### src/rtl/pcie_phy_pkg.sv
// Shared PCIe PHY definitions: K28.5 comma encodings and the symbol-alignment state type.
package pcie_phy_pkg;

    localparam int unsigned SYM_W     = 10;
    localparam logic [9:0]  K28_5_NEG = 10'b0011111010;
    localparam logic [9:0]  K28_5_POS = 10'b1100000101;

    typedef enum logic [1:0] {
        UNLOCKED = 2'd0,
        CHECK    = 2'd1,
        LOCKED   = 2'd2
    } align_state_t;

endpackage

### src/rtl/pcie_comma_detect.sv
// Combinational K28.5 matcher: flags a candidate symbol equal to either comma disparity.
module pcie_comma_detect
    import pcie_phy_pkg::*;
#(
    parameter int DATA_WIDTH = 10
) (
    input  logic [DATA_WIDTH-1:0] i_sym,
    output logic                  o_comma_hit
);

    assign o_comma_hit = (i_sym == DATA_WIDTH'(K28_5_NEG)) ||
                         (i_sym == DATA_WIDTH'(K28_5_POS));

endmodule

### src/rtl/pcie_sipo_align.sv
// Serial-to-parallel 8b/10b symbol deserializer with K28.5-based boundary alignment and lock tracking.
module pcie_sipo_align
    import pcie_phy_pkg::*;
#(
    parameter int DATA_WIDTH = 10,
    parameter int LOCK_COUNT = 3,
    parameter int LOSS_COUNT = 4
) (
    input  logic                  clk,
    input  logic                  reset,
    input  logic                  enable,
    input  logic                  data_in,
    output logic [DATA_WIDTH-1:0] data_out,
    output logic                  data_valid,
    output logic                  is_comma,
    output logic                  locked,
    output logic                  align_err
);

    localparam int CNT_W  = $clog2(DATA_WIDTH);
    localparam int GOOD_W = $clog2(LOCK_COUNT + 1);
    localparam int ERR_W  = $clog2(LOSS_COUNT + 1);

    logic [DATA_WIDTH-1:0] r_sr;
    logic [CNT_W-1:0]      r_bit_cnt;
    logic [GOOD_W-1:0]     r_good_cnt;
    logic [ERR_W-1:0]      r_err_cnt;
    align_state_t          r_state;
    logic [DATA_WIDTH-1:0] r_data_out;
    logic                  r_data_valid;
    logic                  r_is_comma;
    logic                  r_locked;
    logic                  r_align_err;

    logic [DATA_WIDTH-1:0] w_sr_next;
    logic                  w_comma_hit;
    logic                  w_boundary;
    logic [DATA_WIDTH-1:0] w_sr_upd;
    logic [CNT_W-1:0]      w_bit_cnt_next;
    logic [GOOD_W-1:0]     w_good_next;
    logic [ERR_W-1:0]      w_err_next;
    align_state_t          w_state_next;
    logic                  w_emit;
    logic                  w_align_err;

    assign w_sr_next  = {r_sr[DATA_WIDTH-2:0], data_in};
    assign w_boundary = (r_bit_cnt == CNT_W'(DATA_WIDTH - 1));

    pcie_comma_detect #(
        .DATA_WIDTH (DATA_WIDTH)
    ) u_comma_detect (
        .i_sym       (w_sr_next),
        .o_comma_hit (w_comma_hit)
    );

    // Next-state, counter and emit decisions; everything holds while enable is low.
    always_comb begin
        w_sr_upd       = r_sr;
        w_bit_cnt_next = r_bit_cnt;
        w_good_next    = r_good_cnt;
        w_err_next     = r_err_cnt;
        w_state_next   = r_state;
        w_emit         = 1'b0;
        w_align_err    = 1'b0;
        if (enable) begin
            w_sr_upd = w_sr_next;
            case (r_state)
                UNLOCKED: begin
                    if (w_comma_hit) begin
                        w_emit         = 1'b1;
                        w_bit_cnt_next = '0;
                        w_good_next    = GOOD_W'(1);
                        w_err_next     = '0;
                        w_state_next   = (LOCK_COUNT == 1) ? LOCKED : CHECK;
                    end else begin
                        w_bit_cnt_next = r_bit_cnt;
                    end
                end
                CHECK: begin
                    if (w_boundary) begin
                        w_emit         = 1'b1;
                        w_bit_cnt_next = '0;
                        if (w_comma_hit) begin
                            if (r_good_cnt >= GOOD_W'(LOCK_COUNT - 1)) begin
                                w_good_next  = GOOD_W'(LOCK_COUNT);
                                w_err_next   = '0;
                                w_state_next = LOCKED;
                            end else begin
                                w_good_next = r_good_cnt + GOOD_W'(1);
                            end
                        end else begin
                            w_good_next = r_good_cnt;
                        end
                    end else if (w_comma_hit) begin
                        // Comma off the assumed boundary: trust the new comma and restart counting.
                        w_align_err    = 1'b1;
                        w_emit         = 1'b1;
                        w_bit_cnt_next = '0;
                        w_good_next    = GOOD_W'(1);
                    end else begin
                        w_bit_cnt_next = r_bit_cnt + CNT_W'(1);
                    end
                end
                LOCKED: begin
                    if (w_boundary) begin
                        w_emit         = 1'b1;
                        w_bit_cnt_next = '0;
                        if (w_comma_hit) begin
                            w_err_next = '0;
                        end else begin
                            w_err_next = r_err_cnt;
                        end
                    end else begin
                        w_bit_cnt_next = r_bit_cnt + CNT_W'(1);
                        if (w_comma_hit) begin
                            w_align_err = 1'b1;
                            if (r_err_cnt >= ERR_W'(LOSS_COUNT - 1)) begin
                                w_err_next   = ERR_W'(LOSS_COUNT);
                                w_state_next = UNLOCKED;
                            end else begin
                                w_err_next = r_err_cnt + ERR_W'(1);
                            end
                        end else begin
                            w_err_next = r_err_cnt;
                        end
                    end
                end
                default: begin
                    w_bit_cnt_next = '0;
                    w_good_next    = '0;
                    w_err_next     = '0;
                    w_state_next   = UNLOCKED;
                end
            endcase
        end else begin
            w_sr_upd = r_sr;
        end
    end

    // State, counters and registered outputs.
    always_ff @(posedge clk) begin
        if (reset) begin
            r_sr         <= '0;
            r_bit_cnt    <= '0;
            r_good_cnt   <= '0;
            r_err_cnt    <= '0;
            r_state      <= UNLOCKED;
            r_data_out   <= '0;
            r_data_valid <= 1'b0;
            r_is_comma   <= 1'b0;
            r_locked     <= 1'b0;
            r_align_err  <= 1'b0;
        end else begin
            r_sr         <= w_sr_upd;
            r_bit_cnt    <= w_bit_cnt_next;
            r_good_cnt   <= w_good_next;
            r_err_cnt    <= w_err_next;
            r_state      <= w_state_next;
            r_data_valid <= w_emit;
            r_align_err  <= w_align_err;
            r_locked     <= (w_state_next == LOCKED);
            if (w_emit) begin
                r_data_out <= w_sr_next;
                r_is_comma <= w_comma_hit;
            end else begin
                r_data_out <= r_data_out;
                r_is_comma <= r_is_comma;
            end
        end
    end

    assign data_out   = r_data_out;
    assign data_valid = r_data_valid;
    assign is_comma   = r_is_comma;
    assign locked     = r_locked;
    assign align_err  = r_align_err;

endmodule

### config.mk
export PLATFORM = ihp-sg13g2
export DESIGN_NAME = pcie_sipo_align
export DESIGN_NICKNAME = d
export VERILOG_FILES = /design/src/rtl/pcie_phy_pkg.sv /design/src/rtl/pcie_comma_detect.sv /design/src/rtl/pcie_sipo_align.sv
export SDC_FILE = /design/constraint.sdc
export NUM_CORES = 1
export LEC_CHECK = 0
export ABC_AREA = 0
export ABC_CLOCK_PERIOD_IN_PS = 1280
export BUFFER_PORTS_ARGS = -buffer_cell sg13g2_buf_2
export CAP_MARGIN = 20
export CELL_PAD_IN_SITES_DETAIL_PLACEMENT = 0
export CELL_PAD_IN_SITES_GLOBAL_PLACEMENT = 1
export CORE_MARGIN = 24
export CORE_UTILIZATION = 40
export DETAILED_ROUTE_END_ITERATION = 6
export HOLD_SLACK_MARGIN = 0.06
export PLACE_DENSITY = 0.8
export SLEW_MARGIN = 20
export SYNTH_ARGS = -nofsm -noshare
export SYNTH_HDL_FRONTEND = slang
export SYNTH_SLANG_ARGS = --single-unit
### constraint.sdc
create_clock -name clk -period 1.28 [get_ports clk]
set_input_delay 0.064 -clock clk [delete_from_list [all_inputs] [get_ports clk]]
set_output_delay 0.064 -clock clk [all_outputs]
set_load 0.005 [all_outputs]
==> metrics.md, run 1 <==
| Metric | Value |
|---|---|
| Max Clk Rate | 810 MHz |
| XOR/XNOR share of the synthesized area | 1.39% |
| Leak | 221 nW |
| Post-synth top cells | nand2_1, dfrbpq_1, a21oi_1, nand2b_1, nor2_1 |
| Synth top area share | 53.0% |
| Hold Worst Slack | 76.4 ps |
| First-pass detailed-route iteration total | 4 |
| Worst-Skew Late Latency | 220 ps |
| Clock Sink Count | 34 |
| Well Taps | 0 |
| WS Path Type | flip-flop to flip-flop |
| CTS Root Cell | buf_4 |
| WL/cell | 18.4 um |
| First-pass GRT wire length | 8.65 mm |
| Starting Density | 42.8% |
| DR vias/cell | 5.19 |
| Final Cell Area | 3970 um^2 |
| Diodes inserted | 0 |
| Cell Pwr Density | 509 nW/um^2 |
| Synthesized area | 3140 um^2 |
| Post-Route Setup TNS | 0 ps |
| Initial antenna violation count | 0 |
| Final setup violating endpoints | 0 |
| Yosys cell types | 25 |
| FF-to-FF path depth | 7 |
| CTS clock-pin slew for the worst setup and hold paths | 40 ps |
| Starting DRT DRC Count | 52 |
| Synth Register Bits | 34 |
| DIE WIDTH | 137 um |
| Setup Skew | 4.25 ps |
| Final Cycle Share | 96.5% |
| Yosys Warn Count | 1 |
| Highest routed layer | Metal4 |
| GP Congestion | 0.454 |
| Number of global-route vias before repair | 1539 |
| Routed WL | 5.42 mm |
| GRT Util Overall | 4.26% |
| Worst Path Required | 1380 ps |
| Period minus WS final | 1240 ps |
| Max IR drop VDD | 0.00502 V |
| Maximum capacitance violations | 0 |
| Post-synthesis instance total | 202 |
| Mean area per synthesized cell | 15.6 um^2 |
| Multiplexer share of the synthesized area | 0% |
| Max clock buf depth | 2 |
| Worst Hold Class | input port to flip-flop |
| Grt total ovfl | 0 |
| CTS Buf Count | 9 |
| Tot Pwr | 0.00202 W |
| Largest family of logic cells by synthesized area | simple AND/OR/NAND/NOR gates |
| Hold Fails Final Rpt | 0 |
| Metal2 wire length | 2.94 mm |
| Biggest area consumer among synthesized cells | dfrbpq_1 |
| Fraction of layout cells with a size suffix above 1 | 14.6% |
| Die height | 137 um |
| CTS tree | built |
| Main area contributors after synthesis | dfrbpq_1, a21oi_1, nand2_1, nand2b_1, nor2_1 |
| P&R area growth vs syn | 26.4% |
| Compound-cell area share of the yosys netlist | 13.4% |
| Metal3 wirelength from detailed routing | 2.41 mm |
| WHS Path Cells | 3 |
| Rows | 22 |
| Via count | 1527 |
| Metal4 WL | 67 um |
| Die ar. | 18700 um^2 |
| Seq/Total Area, Yosys | 53.0% |
| Final layout net count | 294 |
| Max-slew violations | 0 |
| Setup crit end kind | flip-flop |
| Outcome | finished clean |
| Port bufs | 17 |
| Main synth FF type | dfrbpq_1 |
| Simple-Gate Fraction of Synth Area | 27.0% |
| CORE AREA | 7340 um^2 |
| Detail Route Antenna Nets | 0 |
| H-Tree Level Count | 3 |
| Crit start category | flip-flop |
| DP Area | 3700 um^2 |
| Data arrival, critical path | 1340 ps |
| Rel. slew slack | 89.3% |
| Crit Path Max Fanout | 8 |
| I/O pin count | 18 |
| Most frequent cell after synthesis | nand2_1 |
| Max-fanout violation count | 0 |
| Fillers | 438 |
| Slew @ Worst Pin | 267 ps |
| Pin count of the biggest net entering global routing | 9 |
| Post-layout util | 54.1% |
| Post-DP HPWL | 4.06 mm |
| DRC violations left | 0 |
-- stage by stage --
step                      setup WS [ps]  instances
after detailed placement           37.0        273
final                              44.9        294
after global placement             74.6        273
after floorplan                     146        235
after CTS                          21.1        289
after global routing              -29.8        294
-- layout by cell type, fill, tap and decap left out, drive strengths merged --
cell type,n
and2,7
or2,3
nor3,4
nor2,12
a21oi,31
a221oi,2
nand3,6
and3,1
xor2,3
nand2b,16
inv,15
nor4,7
dlygate4sd3,1
o21ai,7
a22oi,2
and4,2
buf,64
tiehi,34
nand2,37
nand4,3
dfrbpq,34
a21o,2
nand3b,1
-- sequential cells by signal, indices dropped and copies added (netlist names), 2 cells and up --
| register | count |
|---|---|
| data_out | 10 |
| r_bit_cnt | 4 |
| r_err_cnt | 3 |
| r_good_cnt | 2 |
| r_sr | 9 |
| r_state | 2 |
-- kinds of logic after synthesis --
logic type,Yosys count
AND/OR/NAND/NOR,99
flip-flops,34
XOR/XNOR,3
other,1
AO/OA/AOI/OAI,44
buffers and inverters,21
-- path summary, 6_finish.rpt --
kind / slack, ps / end / startpoint
setup / recovery: 40 / locked$_SDFF_PP0_ / r_sr[6]$_SDFFE_PP0P_
hold / removal: 80 / r_sr[8]$_SDFFE_PP0P_ / enable
setup reg to reg: 40 / locked$_SDFF_PP0_ / r_sr[6]$_SDFFE_PP0P_
hold reg to reg: 290 / is_comma$_SDFFE_PP0P_ / is_comma$_SDFFE_PP0P_
-- worst max-delay path: stages, from the launching register on --
cell	delay, ps
dfrbpq_2	190
nand2b_1	100
nor4_2	170
a22oi_1	120
buf_4	110
nand2b_1	90
a221oi_1	210
and2_1	140
-- report_power, final --
group / internal, W / switching (W)
Clock: 0.000271 / 0.000257
Combinational: 0.0000139 / 0.0000409
Sequential: 0.00144 / 0.00000116
-- area by class of cell --
type | instances | area (um^2) | share of cell area (%)
tie cells | 34 | 247 | 6.21
clock buffers | 9 | 131 | 3.29
flip-flops and latches | 34 | 1670 | 42.0
clock inverters | 6 | 32.7 | 0.822
repair buffers | 56 | 483 | 12.1
inverters | 9 | 49.0 | 1.23
multi-input cells | 146 | 1360 | 34.3
-- metal layers --
metal	track usage, %	vias to the layer above
Metal5	0	-
Metal2	10.7	662
Metal3	6.80	14
Metal4	0	0
Metal1	-	851
-- repair_timing --
action	4_1_cts	5_1_grt
hold endpoints to repair	2	0
hold buffers	1	0
gates resized for setup	0	9
setup endpoints to repair	0	18
setup buffers	0	5
Power figures use the tool's default switching activity.
==> run 2: changes to the inputs <==
Settings changed: CORE_UTILIZATION 40 to 47, PLACE_DENSITY 0.8 to 0.9, SYNTH_HIERARCHICAL set to 1.
==> run 2 against run 1 <==
The run now ends with negative setup slack unresolved. Maximum frequency is 6.4% lower. Register-to-register slack worse by 80 ps. Combinational power is 1% lower. Clock skew is 3.8 ps higher. Non-clock buffer count is 4 higher. Routed wire length is 3.2% higher. Synthesized cell count is 4.5% lower. Critical path type unchanged. Largest power group unchanged. Highest routed layer unchanged.
==> metrics.md, run 2 <==
| Metric | Value |
|---|---|
| Mean area per synthesized cell | 16.6 um^2 (+6.5%) |
| P&R area growth vs syn | 26.8% |
| Commonest cells after routing, fill and taps aside | buf_1, tiehi, dfrbpq_1, nand2_1, buf_2 |
| Pin count of the biggest net entering global routing | 9 (unchanged) |
| CTS tree | built |
| Commonest non-fill, non-tap cell in the layout | buf_1 |
| I/O pin count | 18 (unchanged) |
| Final setup violating endpoints | 16 (+16) |
| Outcome | finished with violations |
| First-pass GRT wire length | 8.83 mm (+2.0%) |
| Synth top area share | 52.1% (-0.93 points) |
| Post-synthesis instance total | 193 (-4.5%) |
| Crit-path max cell delay | 200 ps (about the same) |
| Metal2 wire length | 2.96 mm (+0.75%) |
| Failing checks | negative setup slack |
| Most used cell, CP | o21ai_1 |
| Hold Fails Final Rpt | 0 (unchanged) |
| Biggest area consumer among synthesized cells | dfrbpq_1 |
| Seq/Total Area, Yosys | 52.1% (-0.93 points) |
| Most frequent cell after synthesis | dfrbpq_1 |
| Buf/Inv on CP | 1 (unchanged) |
| Leak | 165 nW (-25%) |
| Die height | 131 um (-4.5%) |
| Main synth FF type | dfrbpq_1 |
| First-pass detailed-route iteration total | 4 (unchanged) |
| Crit Path Max Fanout | 7 (-1) |
| Rel. slew slack | 90.8% (+1.5 points) |
| Crit-path cells | nor4_2 > nand3_1 > o21ai_1 > buf_2 > and2_2 > and2_1 > a21oi_2 > o21ai_1 > a21oi_1 |
| Max Clk Rate | 758 MHz (-6.4%) |
| Fraction of layout cells with a size suffix above 1 | 16.2% (+1.6 points) |
| Worst-Skew Late Latency | 230 ps (about the same) |
| Max-fanout violation count | 0 (unchanged) |
| Slew @ Worst Pin | 230 ps (-37.0 ps) |
| Max-slew violations | 0 (unchanged) |
| Worst Path Required | 1380 ps (about the same) |
| Pre-CTS setup slack | -35.3 ps (-72.3 ps) |
| Grt total ovfl | 0 (unchanged) |
| Crit start category | flip-flop |
| Well Taps | 0 (unchanged) |
| Tot Pwr | 0.00203 W (+0.21%) |
| Main area contributors after synthesis | dfrbpq_1, nand2_1, mux2_1, o21ai_1, a21oi_1 |
| DR vias/cell | 5.33 (+2.6%) |
| DRC violations left | 0 (unchanged) |
| Final layout net count | 290 (-1.4%) |
| GRT Util Overall | 4.58% (+0.32 points) |
| Largest delay share family, worst path | simple AND/OR/NAND/NOR gates |
| Multi-input logic area | 1450 um^2 (+6.3%) |
| Metal4 WL | 94 um (+40%) |
| Max clock buf depth | 2 (unchanged) |
| Yosys Warn Count | 4 (+3) |
| Maximum capacitance violations | 0 (unchanged) |
| H-Tree Level Count | 3 (unchanged) |
| RSZ-0062 raised after global routing | yes |
| CORE AREA | 6520 um^2 (-11%) |
| Metal3 wirelength from detailed routing | 2.54 mm (+5.3%) |
| Crit path max-delay cell type | dfrbpq_2 |
| Routed WL | 5.60 mm (+3.2%) |
| Period minus WS final | 1320 ps (+83.8 ps) |
| Worst Hold Class | input port to flip-flop |
| GP Congestion | 0.481 (+5.8%) |
| CTS Buf Count | 9 (unchanged) |
| Post-DP HPWL | 4.16 mm (+2.5%) |
| Initial antenna violation count | 0 (unchanged) |
| Data arrival, critical path | 1420 ps (+80 ps) |
| Clock Sink Count | 34 (unchanged) |
| Synth Register Bits | 34 (unchanged) |
| Max FFs per register | 10 (unchanged) |
| CTS Root Cell | buf_4 |
| Post-synth top cells | dfrbpq_1, nand2_1, o21ai_1, a21oi_1, nor2_1 |
| Synthesized area | 3200 um^2 (+1.8%) |
| Diodes inserted | 0 (unchanged) |
| Yosys cell types | 28 (+12%) |
| Port bufs | 17 (unchanged) |
| CTS clock-pin slew for the worst setup and hold paths | 40 ps (about the same) |
| Die ar. | 17000 um^2 (-8.8%) |
| FF/Latch Area | 1670 um^2 (+0.22%) |
| Max IR drop VDD | 0.00334 V (-33%) |
| Fin worst setup slack | -38.8 ps (-83.8 ps) |
| Via count | 1546 (+1.2%) |
| Final Cycle Share | 103% (+6.5 points) |
| DIE WIDTH | 131 um (-4.5%) |
| Starting DRT DRC Count | 124 (+140%) |
| Cell Pwr Density | 500 nW/um^2 (-1.9%) |
| Setup crit end kind | flip-flop |
| WL/cell | 19.3 um (+4.7%) |
| Number of global-route vias before repair | 1572 (+2.1%) |
| Rows | 21 (-4.5%) |
| WS Path Type | flip-flop to flip-flop |
| Highest routed layer | Metal4 |
| Setup Skew | 8.03 ps (+3.78 ps) |
| Fillers | 366 (-16%) |
| Starting Density | 49.1% (+6.3 points) |
| Detail Route Antenna Nets | 0 (unchanged) |
run 2: cell types whose count changed after synthesis, sizes merged, moves of 5 or more:
cell and delta:
nor2b +9, inv -5, a21oi -16, o21ai +9, nand2b -9, nand2 -11, mux2 +10
run 2: timing repair:
action | CTS | global route
setup buffers | 4 | 3
hold endpoints to repair | 2 | 0
pin swaps | 5 | 8
resized for setup | 6 | 8
hold buffers | 2 | 0
endpoints found under the setup margin | 16 | 20
run 2: through the flow:
step                cells  setup TNS (ps)  hold WS [ps]  instance area [um^2]  utilization [%]
finish                290            -325           135                  4060             62.3
detailed placement    266            -283           245                  3760             57.7
CTS                   287            -132           123                  4000             61.4
global placement      266               0           244                  3760             57.7
floorplan             226               0           174                  3440                -
global route          290           -1940           118                  4060             62.3
run 2: kinds of logic after synthesis:
family | after synthesis | share of synthesized area [%]
AND/OR/NAND/NOR | 91 | 25.2
AO/OA/AOI/OAI | 40 | 12.1
flip-flops | 34 | 52.1
buffers and inverters | 15 | 3.80
multiplexers | 10 | 5.67
XOR/XNOR | 2 | 0.908
other | 1 | 0.227
run 2: where the power goes:
part | internal, W | switching (W)
logic | 0.0000160 | 0.0000381
registers | 0.00144 | 0.00000190
clock network | 0.000271 | 0.000261
run 2: final cells by class:
cell class	instances	area share [%]
multi-input cells	143	35.7
inverters	4	0.537
repair buffers	60	12.4
clock buffers	9	3.22
flip-flops and latches	34	41.2
tie cells	34	6.08
clock inverters	6	0.805
run 2: worst paths after layout:
path | from | end | slack (ps) | cells after the start
max | r_sr[0]$_SDFFE_PP0P_ | r_err_cnt[2]$_SDFFE_PP0P_ | -40 | 9
min reg2reg | r_err_cnt[1]$_SDFFE_PP0P_ | r_err_cnt[1]$_SDFFE_PP0P_ | 310 | 2
min | data_in | data_out[0]$_SDFFE_PP0P_ | 140 | 3
max reg2reg | r_sr[0]$_SDFFE_PP0P_ | r_err_cnt[2]$_SDFFE_PP0P_ | -40 | 9
run 2: routing by layer:
metal	global-route usage, %	vias up
Metal2	11.2	670
Metal1	-	853
Metal4	0	0
Metal3	7.51	23
Metal5	0	-
run 2: worst register-to-register path, stage delays in order, from the launching register on:
cell and delay (ps):
dfrbpq_2 200, nor4_2 140, nand3_1 90, o21ai_1 160
buf_2 150, and2_2 130, and2_1 100, a21oi_2 70
o21ai_1 90, a21oi_1 70
==> run 3: changes to the inputs <==
Settings changed: BUFFER_PORTS_ARGS -buffer_cell sg13g2_buf_2 to unset, CELL_PAD_IN_SITES_DETAIL_PLACEMENT 0 to 1, CELL_PAD_IN_SITES_GLOBAL_PLACEMENT 1 to 2, CORE_UTILIZATION 47 to 41, DONT_BUFFER_PORTS set to 1, PLACE_DENSITY 0.9 to 0.89.
==> run 3 against run 2 <==
The run ends with negative hold slack, negative setup slack unresolved. Largest power group unchanged. Die area up 9.1%. Clock-buffer cell count unchanged. Worst setup slack worse by 35 ps. Sequential share of layout area shrank 0.12 points. Combinational power down 22%. Final area is 0.18% higher. First-iteration DRC count shrank 15%. Largest cell class unchanged. Routed wire length up 23%. Clock skew decreased by 1.7 ps.
==> metrics.md, run 3 (same netlist as run 2, synthesis figures left out) <==
| Metric | Value |
|---|---|
| Worst-Skew Late Latency | 220 ps (about the same) |
| Fillers | 512 (+40%) |
| WS Path Type | flip-flop to flip-flop |
| Initial antenna violation count | 0 (unchanged) |
| Multi-input logic area | 1480 um^2 (+2.0%) |
| Port bufs | 0 (-17) |
| Clock Sink Count | 34 (unchanged) |
| P&R area growth vs syn | 27.1% |
| WL/cell | 25.0 um (+30%) |
| Crit start category | flip-flop |
| WHS Path Cells | 1 (-2) |
| Hold Fails Final Rpt | 14 (+14) |
| RSZ-0062 raised after global routing | yes |
| Max-slew violations | 0 (unchanged) |
| Fraction of layout cells with a size suffix above 1 | 13.8% (-2.4 points) |
| Commonest cells after routing, fill and taps aside | tiehi, dfrbpq_1, nand2_1, buf_1, o21ai_1 |
| Routed WL | 6.90 mm (+23%) |
| CTS clock-pin slew for the worst setup and hold paths | 40 ps (about the same) |
| Metal3 wirelength from detailed routing | 2.58 mm (+1.5%) |
| Leak | 193 nW (+17%) |
| FF/Latch Area | 1670 um^2 (-0.11%) |
| I/O pin count | 18 (unchanged) |
| GP Congestion | 0.462 (-3.8%) |
| Max FFs per register | 10 (unchanged) |
| Reg2Reg Setup Slack | -70 ps (-40 ps) |
| Rows | 22 (+4.8%) |
| Pin count of the biggest net entering global routing | 29 (+20) |
| Failing checks | negative hold slack, negative setup slack |
| Starting Density | 43.6% (-5.5 points) |
| Crit Path Max Fanout | 6 (-1) |
| First-pass GRT wire length | 10.8 mm (+22%) |
| Setup Skew | 6.34 ps (-1.69 ps) |
| Via count | 1562 (+1.0%) |
| Rel. slew slack | 88.9% (-2.0 points) |
| Max clock buf depth | 2 (unchanged) |
| Metal2 wire length | 4.13 mm (+39%) |
| Max Clk Rate | 739 MHz (-2.6%) |
| Worst R2R End | r_err_cnt[2]$_SDFFE_PP0P_ |
| Slew @ Worst Pin | 280 ps (+49.4 ps) |
| DR vias/cell | 5.66 (+6.2%) |
| Number of global-route vias before repair | 1624 (+3.3%) |
| Starting DRT DRC Count | 105 (-15%) |
| DRC violations left | 0 (unchanged) |
| Final layout net count | 276 (-4.8%) |
| Worst reg2reg path startpoint | r_sr[0]$_SDFFE_PP0P_ |
| CTS Buf Count | 9 (unchanged) |
| Cell Pwr Density | 498 nW/um^2 (-0.35%) |
| Setup crit end kind | flip-flop |
| Hold Crit Start | reset |
| Commonest non-fill, non-tap cell in the layout | tiehi |
| Detail Route Antenna Nets | 0 (unchanged) |
| GRT Util Overall | 5.36% (+0.78 points) |
| Post-DP HPWL | 4.77 mm (+14%) |
| Hold Crit Endpoint | r_state[0]$_SDFF_PP0_ |
| Well Taps | 0 (unchanged) |
| Finished Layout Cells | 276 (-4.8%) |
| FF-to-FF path depth | 9 (unchanged) |
| CTS Root Cell | buf_4 |
| Diodes inserted | 0 (unchanged) |
| Outcome | finished with violations |
| First-pass detailed-route iteration total | 4 (unchanged) |
| CORE AREA | 7340 um^2 (+13%) |
| CTS tree | built |
| Die ar. | 18600 um^2 (+9.1%) |
| Hold Worst Slack | -101 ps (-237 ps) |
| Cells after DPL | 237 (-11%) |
| Die height | 136 um (+4.5%) |
| Max IR drop VDD | 0.00906 V (+170%) |
| Fin worst setup slack | -74.0 ps (-35.2 ps) |
| Worst Path Required | 1370 ps (about the same) |
| Worst Hold Class | input port to flip-flop |
| DIE WIDTH | 136 um (+4.5%) |
| Maximum capacitance violations | 0 (unchanged) |
| Grt total ovfl | 0 (unchanged) |
| Final setup violating endpoints | 18 (+2) |
| Hold_buf cts | 14 (+12) |
| Period minus WS final | 1350 ps (+35.2 ps) |
| Max-fanout violation count | 0 (unchanged) |
| H-Tree Level Count | 3 (unchanged) |
| Data arrival, critical path | 1450 ps (+30 ps) |
| Metal4 WL | 198 um (+110%) |
| Final Cycle Share | 106% (+2.7 points) |
run 3: cell types whose count changed in the layout (fill, tap and decap cells not counted), moves of 2 or more:
cell,before,now
nor2_1,14,12
nor2_2,1,3
nor3_2,1,3
nor3_1,4,2
buf_1,36,22
dlygate4sd3_1,2,14
buf_2,20,9
run 3: worst max-delay path by stage:
stage,from,end,slack (ps),depth (start not counted)
3_3_place_gp,r_sr[0]$_SDFFE_PP0P_,r_err_cnt[2]$_SDFFE_PP0P_,-20,9
2_1_floorplan,r_sr[0]$_SDFFE_PP0P_,data_out[1]$_SDFFE_PP0P_,6,8
6_report,r_sr[0]$_SDFFE_PP0P_,r_err_cnt[2]$_SDFFE_PP0P_,-70,9
5_1_grt,r_sr[0]$_SDFFE_PP0P_,locked$_SDFF_PP0_,-190,9
3_5_place_dp,r_sr[4]$_SDFFE_PP0P_,r_err_cnt[2]$_SDFFE_PP0P_,-120,8
4_1_cts,r_sr[0]$_SDFFE_PP0P_,locked$_SDFF_PP0_,-90,9
run 3: layer usage:
metal	GRT usage (%)	share of wire, %
Metal4	0.152	2.9
Metal5	0	0
Metal3	7.31	37
Metal2	14.9	60
run 3: timing repair:
action	4_1_cts	5_1_grt
pin swaps	8	12
resized for setup	10	13
endpoints found under the hold margin	30	15
setup buffers	5	5
setup endpoints to repair	19	24
run 3: power by group:
part / internal, W / switching (W)
logic: 0.0000152 / 0.0000268
clock network: 0.000272 / 0.000270
registers: 0.00144 / 0.00000217
run 3: worst max-delay path: stages (launching register included):
cell and delay, ps:
dfrbpq_2 200, nor4_2 160, nand3_1 100, o21ai_1 130
buf_2 140, nand2_2 80, o21ai_1 140, a21oi_2 60
o21ai_1 130, a21oi_1 100
run 3: area by class of cell:
cell class / count / share of cell area [%]
tie: 34 / 6.07
multi-input combinational: 143 / 36.3
timing repair buffer: 46 / 11.9
sequential: 34 / 41.1
clock buffer: 9 / 3.21
inverter: 4 / 0.536
clock inverter: 6 / 0.804
run 3: through the flow:
step	setup slack [ps]	power (W)	utilization [%]	area [um^2]	setup TNS [ps]
after floorplan	5.92	0.00149	-	3440	0
after global placement	-16.7	0.00148	47.8	3510	-16.7
after detailed placement	-121	0.00148	47.8	3510	-764
after CTS	-88.9	0.00204	54.0	3970	-557
after global routing	-194	0.00210	55.3	4060	-3390
final	-74.0	0.00202	55.3	4060	-987
